**config.mk**
```make
export PLATFORM = asap7
export DESIGN_NAME = fifo_wr_arbiter
export DESIGN_NICKNAME = d
export VERILOG_FILES = /design/src/rtl/fifo_wr_arbiter.sv
export SDC_FILE = /design/constraint.sdc
export NUM_CORES = 1
export LEC_CHECK = 0
export BUFFER_PORTS_ARGS = -buffer_cell BUFx3_ASAP7_75t_R
export CORE_ASPECT_RATIO = 1.75
export CORE_MARGIN = 2
export CORE_UTILIZATION = 35
export CORNER = BC
export CTS_BUF_LIST = BUFx8_ASAP7_75t_R
export CTS_CLUSTER_DIAMETER = 15
export DETAILED_ROUTE_END_ITERATION = 7
export PLACE_DENSITY = 0.72
export SYNTH_ARGS = -nofsm -noshare
export SYNTH_HDL_FRONTEND = slang
export SYNTH_SLANG_ARGS = --single-unit
```
**constraint.sdc**
```tcl
# times in ps, capacitances in fF
create_clock -name wclk -period 265 [get_ports wclk]
set_input_delay 39.75 -clock wclk [delete_from_list [all_inputs] [get_ports wclk]]
set_output_delay 39.75 -clock wclk [all_outputs]
set_load 5 [all_outputs]
```
**src/rtl/fifo_wr_arbiter.sv**
```systemverilog
// Write-side controller for the shared FIFO memory: round-robin producer
// arbitration with burst locking, write pointer and registered full flag.
module fifo_wr_arbiter #(
    parameter int DATA_SIZE = 8,
    parameter int ADDR_SIZE = 4,
    parameter int NUM_REQ   = 4,
    parameter int MAX_BURST = 4
) (
    input  logic                         wclk,
    input  logic                         wrst_n,
    input  logic [NUM_REQ-1:0]           req,
    input  logic [NUM_REQ*DATA_SIZE-1:0] req_data,
    input  logic [ADDR_SIZE:0]           wq2_rptr,
    output logic [NUM_REQ-1:0]           gnt,
    output logic [DATA_SIZE-1:0]         wdata,
    output logic [ADDR_SIZE-1:0]         waddr,
    output logic                         wclk_en,
    output logic [ADDR_SIZE:0]           wptr,
    output logic                         wfull
);

    localparam int IW = $clog2(NUM_REQ);

    typedef enum logic {IDLE, LOCK} state_t;

    state_t              state, state_nxt;
    logic [IW-1:0]       owner, owner_nxt;
    logic [IW-1:0]       rr_ptr, rr_nxt;
    logic [3:0]          cnt, cnt_nxt, cnt_inc;
    logic [IW-1:0]       rr_win, win, win_inc;
    logic                rr_hit, locked, win_vld, accept;
    logic [ADDR_SIZE:0]  wbin, wbin_next, wgray_next, rptr_full;

    // Scan downward so the lowest offset from rr_ptr is the last writer.
    always_comb begin
        logic [IW-1:0] idx;
        rr_hit = 1'b0;
        rr_win = '0;
        idx    = '0;
        for (int i = NUM_REQ - 1; i >= 0; i--) begin
            idx = IW'((int'(rr_ptr) + i) % NUM_REQ);
            if (req[idx]) begin
                rr_hit = 1'b1;
                rr_win = idx;
            end
        end
    end

    always_comb begin
        locked  = (state == LOCK) && req[owner];
        win_vld = locked || rr_hit;
        win     = locked ? owner : rr_win;
        win_inc = (int'(win) == NUM_REQ - 1) ? '0 : win + 1'b1;
        accept  = !wfull && win_vld;
        cnt_inc = cnt + 4'd1;
    end

    always_comb begin
        gnt     = '0;
        wdata   = '0;
        wclk_en = accept;
        if (accept) begin
            gnt   = NUM_REQ'(1) << win;
            wdata = req_data[win*DATA_SIZE +: DATA_SIZE];
        end
    end

    always_comb begin
        state_nxt = state;
        owner_nxt = owner;
        cnt_nxt   = cnt;
        rr_nxt    = rr_ptr;
        unique case (1'b1)
            accept && locked: begin
                cnt_nxt = cnt_inc;
                if (cnt_inc == 4'(MAX_BURST))
                    state_nxt = IDLE;
            end
            accept && !locked: begin
                owner_nxt = win;
                cnt_nxt   = 4'd1;
                rr_nxt    = win_inc;
                state_nxt = (MAX_BURST > 1) ? LOCK : IDLE;
            end
            !accept && !wfull && (state == LOCK): begin
                state_nxt = IDLE;
            end
            default: ;
        endcase
    end

    always_comb begin
        wbin_next  = wbin + {{ADDR_SIZE{1'b0}}, wclk_en};
        wgray_next = wbin_next ^ (wbin_next >> 1);
        rptr_full  = {~wq2_rptr[ADDR_SIZE:ADDR_SIZE-1],
                      wq2_rptr[ADDR_SIZE-2:0]};
        waddr      = wbin[ADDR_SIZE-1:0];
    end

    always_ff @(posedge wclk or negedge wrst_n) begin
        if (!wrst_n) begin
            state  <= IDLE;
            owner  <= '0;
            cnt    <= '0;
            rr_ptr <= '0;
            wbin   <= '0;
            wptr   <= '0;
            wfull  <= 1'b0;
        end else begin
            state  <= state_nxt;
            owner  <= owner_nxt;
            cnt    <= cnt_nxt;
            rr_ptr <= rr_nxt;
            wbin   <= wbin_next;
            wptr   <= wgray_next;
            wfull  <= (wgray_next == rptr_full);
        end
    end

endmodule

```
==> results of run 1 <==
==> registers in the layout, indices dropped and copies added (netlist names) <==
register and cells:
rr_ptr 2, cnt 4, state 1, wfull 1
wbin 5, wptr 4, owner 2
==> cell families (layout without fill, tap and decap cells) <==
kind of cell              count (synthesis)  after routing  share of synthesized area
buffers and inverters                    32            106                     0.0782
other                                     1             19                    0.00194
and+or+nand+nor                          41             41                      0.174
AOI/OAI and AO/OA                        69             70                      0.339
xor gates and xnor gates                 12             12                     0.0873
DFF                                      19             19                      0.319
==> cell usage in the layout, fill, tap and decap left out, types with 4 or more instances in the layout <==
cell	synthesis	layout
BUFx3	2	69
AO21x1	24	24
INVx1	21	21
DFFASRHQNx1	19	19
TIEHIx1	1	19
OA211x2	18	18
NOR2x1	12	11
XNOR2x2	8	8
AND2x2	10	8
AO22x1	9	8
BUFx6f	0	8
OA21x2	4	5
NAND2x1	5	5
AO221x1	4	4
==> worst max-delay path, stage by stage (launching register included) <==
cell	delay [ps]
DFFASRHQNx1	48
AND2x2	19
AO21x1	19
AO22x2	29
BUFx6f	18
OA211x2	22
AO21x1	15
AO22x1	19
BUFx3	17
==> worst paths after layout <==
| check | start | to | slack (ps) | cells past startpoint |
|---|---|---|---|---|
| worst min register to register | state | state | 43 | 1 |
| worst min-delay path | wrst_n | wbin[3] | 7 | 1 |
| min in group wclk | wq2_rptr[2] | wfull | 22 | 3 |
| max in group asynchronous | wrst_n | wptr[0] | 247 | 1 |
| worst max register to register | owner[0] | rr_ptr[0] | 43 | 8 |
| worst max-delay path | owner[0] | wdata[7] | -16 | 8 |
==> stage by stage <==
stage          TNS [ps]  instances  hold WS [ps]  worst slack [ps]  instance area [um^2]
3_3_place_gp          0        335          42.3              9.57                  31.7
4_1_cts            -158        343          8.09             -15.7                  33.2
6_report           -157        343          6.56             -15.6                  33.3
2_1_floorplan         0        192          22.8              12.7                  23.3
3_5_place_dp          0        335          43.2              8.39                  31.7
5_1_grt            -249        343          7.94             -24.0                  33.3
==> layout make-up <==
| class | count | area (um^2) |
|---|---|---|
| fill | 352 | 28.2 |
| multi-input combinational | 123 | 14.0 |
| timing repair buffer | 78 | 7.32 |
| sequential | 19 | 7.20 |
| tap | 76 | 2.22 |
| inverter | 24 | 1.15 |
| tie | 19 | 0.831 |
| clock buffer | 3 | 0.525 |
| clock inverter | 1 | 0.0583 |
==> timing repair <==
action                                  CTS  global route
gates resized for setup                  12             2
endpoints found under the setup margin   12            12
pin swaps                                 4             1
setup buffers                             2             0
gates cloned                              2             0
==> metal layers <==
layer	share of wire	GRT usage	up-vias	wire (um)
M1	-	-	778	-
M2	0.34	0.0926	1043	202
M3	0.47	0.0986	136	276
M4	0.14	0.0233	23	83
M5	0.046	0.0156	0	27
M6	0	0	0	0
M7	0	0	-	0
==> flow_summary.json, run 1 <==
{
  "status": "complete, but fails checks",
  "violations": "negative setup slack",
  "pin_count": 66,
  "synth_flop_cell": "DFFASRHQNx1",
  "yosysWarnings": 1,
  "routedWlPerCell_um": 1.72,
  "grt_overflow": 0,
  "cts_made_buffers": 3,
  "rows": 38,
  "ys_types": 33,
  "clk_path_buf_depth": 2,
  "async_reset_ff_frac": 1.00,
  "antenna_cells": 0,
  "detail_route.wirelength_um": 590,
  "fmax_ghz": 3.56,
  "yosys.area.top_type_share": 0.319,
  "cts.sinks": 19,
  "yosysTopAreaCell": "DFFASRHQNx1",
  "gp_congestion": 0.547,
  "finalCritPeriodShare": 1.06,
  "dieArea_um2": 147,
  "vias": 1980,
  "dieWidth_um": 10.1,
  "portBuffers": 65,
  "drtAntennaViolNets": 0,
  "grt_pass1_wl_um": 908,
  "synth_cells": 174,
  "fin_util": 0.541,
  "fin_nets": 311,
  "clk_pin_slew_ps": 12,
  "criticalPathCategory": "register to primary output",
  "setup_slack_ps": -15.6,
  "grt_setup_unrepaired": "yes",
  "worstPathRequired_ps": 225,
  "max_cap_violations": 0,
  "core_area_um2": 61.5,
  "postSynthAreaPerCell_um2": 0.130,
  "initial_utilization": 0.367,
  "drt_pass1_iterations": 3,
  "ys_top_cells_by_count": "AO21x1, INVx1, DFFASRHQNx1, OA211x2, NOR2x1",
  "critPathMaxFanout": 7,
  "synth_area_leaders": "DFFASRHQNx1, AO21x1, OA211x2",
  "synth_seq_area_share": 0.319,
  "ys_ff_latch": 19,
  "hold_viol_final": 0,
  "netlist_area_um2": 22.6,
  "vias_per_cell": 5.77,
  "finalMaxSlewViolations": 0,
  "first_global_vias": 1875,
  "worst_setup_path_start_kind": "register",
  "hold_path_class": "input port to async pin",
  "htreeDepth": 1,
  "grt_use_total": 0.0473,
  "die_y_um": 14.6,
  "drive_gt1_frac": 0.517,
  "first_iter_violations": 56,
  "hpwl_um": 488,
  "holdBufCountCts": 0,
  "clock_skew_ps": 1.23,
  "min_period_ps": 281,
  "arrival_ps": 241,
  "tightestPinTransition_ps": 51.3,
  "slew-limit-headroom": 0.840,
  "setup_viol": 12,
  "clk_latency_ps": 34,
  "root_buffer": "BUFx8",
  "grt_max_degree": 20,
  "cts_tree": "done",
  "endpoint_kind": "primary output",
  "drc": 0,
  "yosysMostFrequentCell": "AO21x1",
  "syn2layout_area_growth_pct": 47.5
}
Power of run 1 is not shown: default switching activity piles up to over one toggle a cycle in this logic, so the estimate is an artifact.
==> inputs of run 2 (changes only) <==
==> constraint.sdc (replaced) <==
# times in ps, capacitances in fF
create_clock -name wclk -period 280 [get_ports wclk]
set_input_delay 42 -clock wclk [delete_from_list [all_inputs] [get_ports wclk]]
set_output_delay 42 -clock wclk [all_outputs]
set_load 5 [all_outputs]
==> run 2 against run 1 <==
The flow still finishes with violations (negative setup slack). Critical path type unchanged. Hold slack gained 2.4 ps. Die area unchanged. Design area fell by 2.3%. Register-to-register slack improved by 12 ps.
==> flow_summary.json, run 2 (synthesis gave the netlist of run 1 again) <==
{
  "status": "complete, but fails checks",
  "violations": "negative setup slack",
  "vias_per_cell": 5.70,
  "max_cap_violations": 0,
  "htreeDepth": 1,
  "drt_pass1_iterations": 4,
  "pre_cts_slack_ps": 13.4,
  "antenna_cells": 0,
  "fin_nets": 307,
  "max_flop_register": "wbin",
  "crit_path_max_incr_delay_ps": 48,
  "initial_utilization": 0.367,
  "slew-limit-headroom": 0.831,
  "layout_common_cells": "BUFx3, AO21x1, INVx1, DFFASRHQNx1, TIEHIx1",
  "setup_viol": 8,
  "routedWlPerCell_um": 1.67,
  "syn2layout_area_growth_pct": 44.1,
  "die_y_um": 14.6,
  "hpwl_um": 472,
  "arrival_ps": 240,
  "p_leak_nw": 17.8,
  "final_common_cell": "BUFx3",
  "fill_cells": 338,
  "drc": 0,
  "worst_setup_path_start_kind": "register",
  "reg_top3": "wbin (5), cnt (4), wptr (4)",
  "p_total_mw": 1.34,
  "first_global_vias": 1807,
  "worst_path_max_delay_cell": "DFFASRHQNx1",
  "cts_tree": "done",
  "grt_overflow": 0,
  "finalCritPeriodShare": 1.01,
  "clock_skew_ps": 0.980,
  "worstPathRequired_ps": 238,
  "multi_input_area_um2": 13.8,
  "cts_made_buffers": 3,
  "dieArea_um2": 147,
  "endpoint_kind": "primary output",
  "cp_common_cell": "AO21x1",
  "setup_slack_ps": -1.99,
  "hold_viol_final": 0,
  "drtAntennaViolNets": 0,
  "min_period_ps": 282,
  "power.internal_mw": 0.734,
  "peakVddDrop_v": 0.00768,
  "switching_share": 0.454,
  "grt_setup_unrepaired": "yes",
  "first_iter_violations": 37,
  "cp_cell_sequence": "AND2x2, AO21x1, AO22x2, BUFx6f, OA211x2, AO21x1, AO22x1, BUFx3",
  "hold_path_class": "input port to async pin",
  "holdBufCountCts": 0,
  "cts.sinks": 19,
  "detail_route.wirelength_um": 567,
  "p_sw_mw": 0.609,
  "criticalPathCategory": "register to primary output",
  "finalMaxSlewViolations": 0,
  "largest_register_ffs": 5,
  "drive_gt1_frac": 0.498,
  "seqCellArea_um2": 7.20,
  "portBuffers": 65,
  "vias": 1933,
  "fmax_ghz": 3.55,
  "power.share.sequential": 0.169,
  "clk_path_buf_depth": 2,
  "core_area_um2": 61.5,
  "root_buffer": "BUFx8",
  "critPathMaxFanout": 5,
  "gp_congestion": 0.541,
  "clk_pin_slew_ps": 11,
  "combinationalPowerShare": 0.771,
  "pin_count": 66,
  "power.density_mw_per_mm2": 41300,
  "pwr-share-clk": 0.061,
  "grt_max_degree": 20,
  "rows": 38,
  "grt_pass1_wl_um": 877,
  "grt_use_total": 0.0457,
  "tightestPinTransition_ps": 54.1,
  "clk_latency_ps": 33,
  "dieWidth_um": 10.1
}
## run 2: cell types whose count changed in the layout (fill, tap and decap cells not counted), sizes merged
| cell | before | now |
|---|---|---|
| AO22 | 9 | 10 |
| OA21 | 5 | 4 |
| BUF | 81 | 77 |
## run 2: timing repair
| action | in CTS | in global routing |
|---|---|---|
| setup buffers | 1 | 1 |
| endpoints found under the setup margin | 11 | 11 |
| hold endpoints to repair | 0 | 0 |
| resized for setup | 6 | 3 |
| cloned | 3 | 0 |
| pin swaps | 1 | 1 |
## run 2: routing by layer
| layer | global-route usage | vias to the layer above | wire [um] |
|---|---|---|---|
| M5 | 0.0133 | 0 | 21 |
| M4 | 0.0211 | 22 | 69 |
| M3 | 0.0907 | 107 | 258 |
| M6 | 0 | 0 | 0 |
| M2 | 0.0976 | 1033 | 218 |
| M7 | 0 | - | 0 |
| M1 | - | 771 | - |
## run 2: path summary, 6_finish.rpt
check	startpoint	endpoint	slack [ps]	cells after the start
max	owner[0]	wdata[0]	-2	8
min	wrst_n	wbin[4]	9	1
max reg2reg	owner[0]	rr_ptr[0]	56	8
min reg2reg	state	state	44	1
max in group asynchronous	wrst_n	owner[0]	259	1
min in group wclk	wq2_rptr[2]	wfull	25	3
## run 2: layout make-up
type / count / share of cell area
Multi-Input combinational cell: 123 / 0.425
Sequential cell: 19 / 0.222
Timing Repair Buffer: 74 / 0.206
Tap cell: 76 / 0.0682
Inverter: 24 / 0.0354
Tie cell: 19 / 0.0256
Clock buffer: 3 / 0.0162
Clock inverter: 1 / 0.00135
## run 2: power groups by stage
stage / Sequential [mW] / Combinational, mW / Clock (mW)
after global placement: 0.229 / 0.990 / 0
final: 0.226 / 1.04 / 0.0817
after detailed placement: 0.229 / 0.992 / 0
after global routing: 0.230 / 1.08 / 0.0856
after floorplan: 0.225 / 0.762 / 0
after CTS: 0.227 / 1.03 / 0.0822
## run 2: critical path: cells and delay by family, from the launching register on
| family | cells | cell delay, ps |
|---|---|---|
| and+or+nand+nor | 1 | 19 |
| DFF | 1 | 48 |
| AOI/OAI and AO/OA | 5 | 103 |
| buffers and inverters | 2 | 34 |
## run 2: stage by stage
stage                     instances  instance area, um^2  TNS [ps]  hold slack (ps)  utilization
after global placement          330                 31.1         0             43.1        0.506
final                           339                 32.5     -10.5             8.96        0.528
after global routing            339                 32.5     -73.7             10.1        0.528
after detailed placement        330                 31.1         0             43.7        0.506
after CTS                       338                 32.2     -20.6             10.3        0.524
after floorplan                 192                 23.3         0             25.1            -
Power figures use the tool's default switching activity.
==> inputs of run 3 (changes only) <==
--- a/config.mk
+++ b/config.mk
@@ -5,6 +5,7 @@
 export SDC_FILE = /design/constraint.sdc
 export NUM_CORES = 1
 export LEC_CHECK = 0
+export ABC_AREA = 1
 export BUFFER_PORTS_ARGS = -buffer_cell BUFx3_ASAP7_75t_R
 export CORE_ASPECT_RATIO = 1.75
 export CORE_MARGIN = 2
@@ -13,7 +14,7 @@
 export CTS_BUF_LIST = BUFx8_ASAP7_75t_R
 export CTS_CLUSTER_DIAMETER = 15
 export DETAILED_ROUTE_END_ITERATION = 7
-export PLACE_DENSITY = 0.72
+export PLACE_DENSITY = 0.69
 export SYNTH_ARGS = -nofsm -noshare
 export SYNTH_HDL_FRONTEND = slang
 export SYNTH_SLANG_ARGS = --single-unit
==> run 3 against run 2 <==
The flow still finishes with violations (negative setup slack). Synthesized area is 43% higher. Hold slack worse by 0.89 ps. Synthesized cell count is 70% higher. Design area is 35% higher. Via count is 34% higher. Clock-buffer cell count stayed put. Sequential share of layout area is 5.8 points lower. Flip-flop and latch count stayed put. Utilization is 3.5 points lower. Critical path depth is 7 higher. Global-route usage is 0.52 points higher.
==> flow_summary.json, run 3 <==
{
  "drc": 0,
  "reg2regPathDepth": 14,
  "stdcell_count": 488,
  "grt_overflow": 0,
  "postSynthAreaPerCell_um2": 0.109,
  "initial_utilization": 0.361,
  "yosysTopAreaCell": "DFFASRHQNx1",
  "status": "complete, but fails checks",
  "cts_tree": "done",
  "antenna_cells": 0,
  "drtAntennaViolNets": 0,
  "rows": 46,
  "grt_pass1_wl_mm": 1.25,
  "cts_made_buffers": 3,
  "fin_nets": 440,
  "fin_util": 0.493,
  "grt_use_total": 0.0510,
  "max_flop_register": "wbin",
  "layout_common_cells": "BUFx3, INVx1, NOR2x1, AOI21x1, OAI21x1",
  "root_buffer": "BUFx8",
  "worst_path_max_delay_cell": "DFFASRHQNx1",
  "first_iter_violations": 29,
  "dieArea_um2": 188,
  "min_period_ps": 321,
  "max_cap_violations": 0,
  "arrival_ps": 279,
  "criticalPathCategory": "register to primary output",
  "ys_top_cells_by_count": "INVx1, NOR2x1, AOI21x1, OAI21x1, NAND2x1",
  "r2r-start": "rr_ptr[0]",
  "clk_pin_slew_ps": 12,
  "r2r_end": "wfull",
  "drt_pass1_iterations": 4,
  "violations": "negative setup slack",
  "worst_setup_path_start_kind": "register",
  "clk_latency_ps": 34,
  "synth_area_leaders": "DFFASRHQNx1, AOI21x1, OAI21x1",
  "htreeDepth": 1,
  "ys_types": 25,
  "detail_route.wirelength_um": 772,
  "dp_cells": 480,
  "setup_viol": 12,
  "synth_cells": 295,
  "die_y_um": 16.7,
  "critical_path_depth": 15,
  "critPathMaxFanout": 8,
  "hold_path_class": "input port to async pin",
  "largest_register_ffs": 5,
  "setup_slack_ps": -40.7,
  "place_area_um2": 42.8,
  "grt_max_degree": 20,
  "cp_cell_sequence": "BUFx6f, INVx1, NAND2x1, NAND2x1, NOR2x1, NOR2x1, NAND2x1, AOI21x1, OAI21x1, NAND2x2, BUFx6f, NOR2x1, OAI21x1, AOI21x1, BUFx3",
  "fin_area_um2": 44.0,
  "hold_viol_final": 0,
  "dieWidth_um": 11.2,
  "path_buf_inv": 4,
  "r2r_slack_ps": 8,
  "tightestPinTransition_ps": 82.2,
  "worstPathRequired_ps": 238,
  "gp_congestion": 0.564,
  "crit_path_max_incr_delay_ps": 45,
  "async_reset_ff_frac": 1.00,
  "yosysWarnings": 1,
  "netlist_area_um2": 32.2,
  "cpLargestDelayFamily": "simple AND/OR/NAND/NOR gates",
  "finalCritPeriodShare": 1.15,
  "clock_skew_ps": 1.62,
  "finalMaxSlewViolations": 0,
  "holdWs_ps": 8.07,
  "pin_count": 66,
  "portBuffers": 65,
  "vias": 2595,
  "core_area_um2": 89.2,
  "yosys.area.top_type_share": 0.224,
  "hpwl_um": 683,
  "synth_flop_cell": "DFFASRHQNx1",
  "slew-limit-headroom": 0.743,
  "clk_path_buf_depth": 2,
  "synth_seq_area_share": 0.224,
  "syn2layout_area_growth_pct": 36.6,
  "holdBufCountCts": 0,
  "endpoint_kind": "primary output",
  "reg_top3": "wbin (5), cnt (4), wptr (4)",
  "vias_per_cell": 5.32,
  "final_common_cell": "BUFx3",
  "yosysMostFrequentCell": "INVx1",
  "drive_gt1_frac": 0.333,
  "ys_ff_latch": 19,
  "cts.sinks": 19,
  "routedWlPerCell_um": 1.58,
  "grt_setup_unrepaired": "yes",
  "first_global_vias": 2709,
  "fmax_ghz": 3.12
}
==> run 3: kinds of logic after synthesis <==
kind of cell           synth area share
other                           0.00136
buffers and inverters             0.141
XOR/XNOR                         0.0254
flip-flops                        0.224
AND/OR/NAND/NOR                   0.280
AO/OA/AOI/OAI                     0.329
==> run 3: how the worst max path moves through the flow <==
stage                    from       end  slack (ps)
floorplan           rr_ptr[0]  wdata[0]          -7
global placement    rr_ptr[0]  wdata[4]          -2
detailed placement  rr_ptr[0]  wdata[0]          -4
CTS                 rr_ptr[0]  wdata[0]         -41
global route        rr_ptr[0]  wdata[6]         -52
finish              rr_ptr[0]  wdata[0]         -41
==> run 3: worst reg2reg max path, delay by kind of cell, from the launching register on <==
kind | cells | stage delay (ps)
flops | 1 | 45
compound gates | 3 | 30
buf+inv | 3 | 56
simple gates | 7 | 95
xor+xnor | 1 | 33
==> run 3: metal layers <==
| metal | vias up | wire [um] | GRT usage |
|---|---|---|---|
| M1 | 1092 | - | - |
| M2 | 1331 | 207 | 0.0740 |
| M3 | 107 | 433 | 0.121 |
| M4 | 59 | 54 | 0.0201 |
| M5 | 4 | 77 | 0.0292 |
| M6 | 2 | 0 | 0 |
| M7 | - | 0 | 0 |
==> run 3: final cells by class <==
class	count	area, um^2
Multi-Input combinational cell	192	20.7
Timing Repair Buffer	96	9.05
Clock inverter	1	0.0583
Inverter	66	2.92
Tap cell	92	2.68
Tie cell	19	0.831
Clock buffer	3	0.525
Sequential cell	19	7.20
Fill cell	517	45.2
==> run 3: through the flow <==
| step | setup slack (ps) | setup TNS [ps] |
|---|---|---|
| 2_1_floorplan | -6.96 | -55.5 |
| 3_3_place_gp | -2.19 | -12.0 |
| 3_5_place_dp | -4.20 | -31.2 |
| 4_1_cts | -41.3 | -465 |
| 5_1_grt | -51.7 | -582 |
| 6_report | -40.7 | -460 |
==> run 3: what timing repair did <==
action | 4_1_cts | 5_1_grt
setup endpoints to repair | 12 | 13
setup buffers | 1 | 2
endpoints found under the hold margin | 0 | 0
gates resized for setup | 2 | 3
pin swaps | 1 | 7
cloned | 1 | 0
Power of run 3 is left out for the same reason.
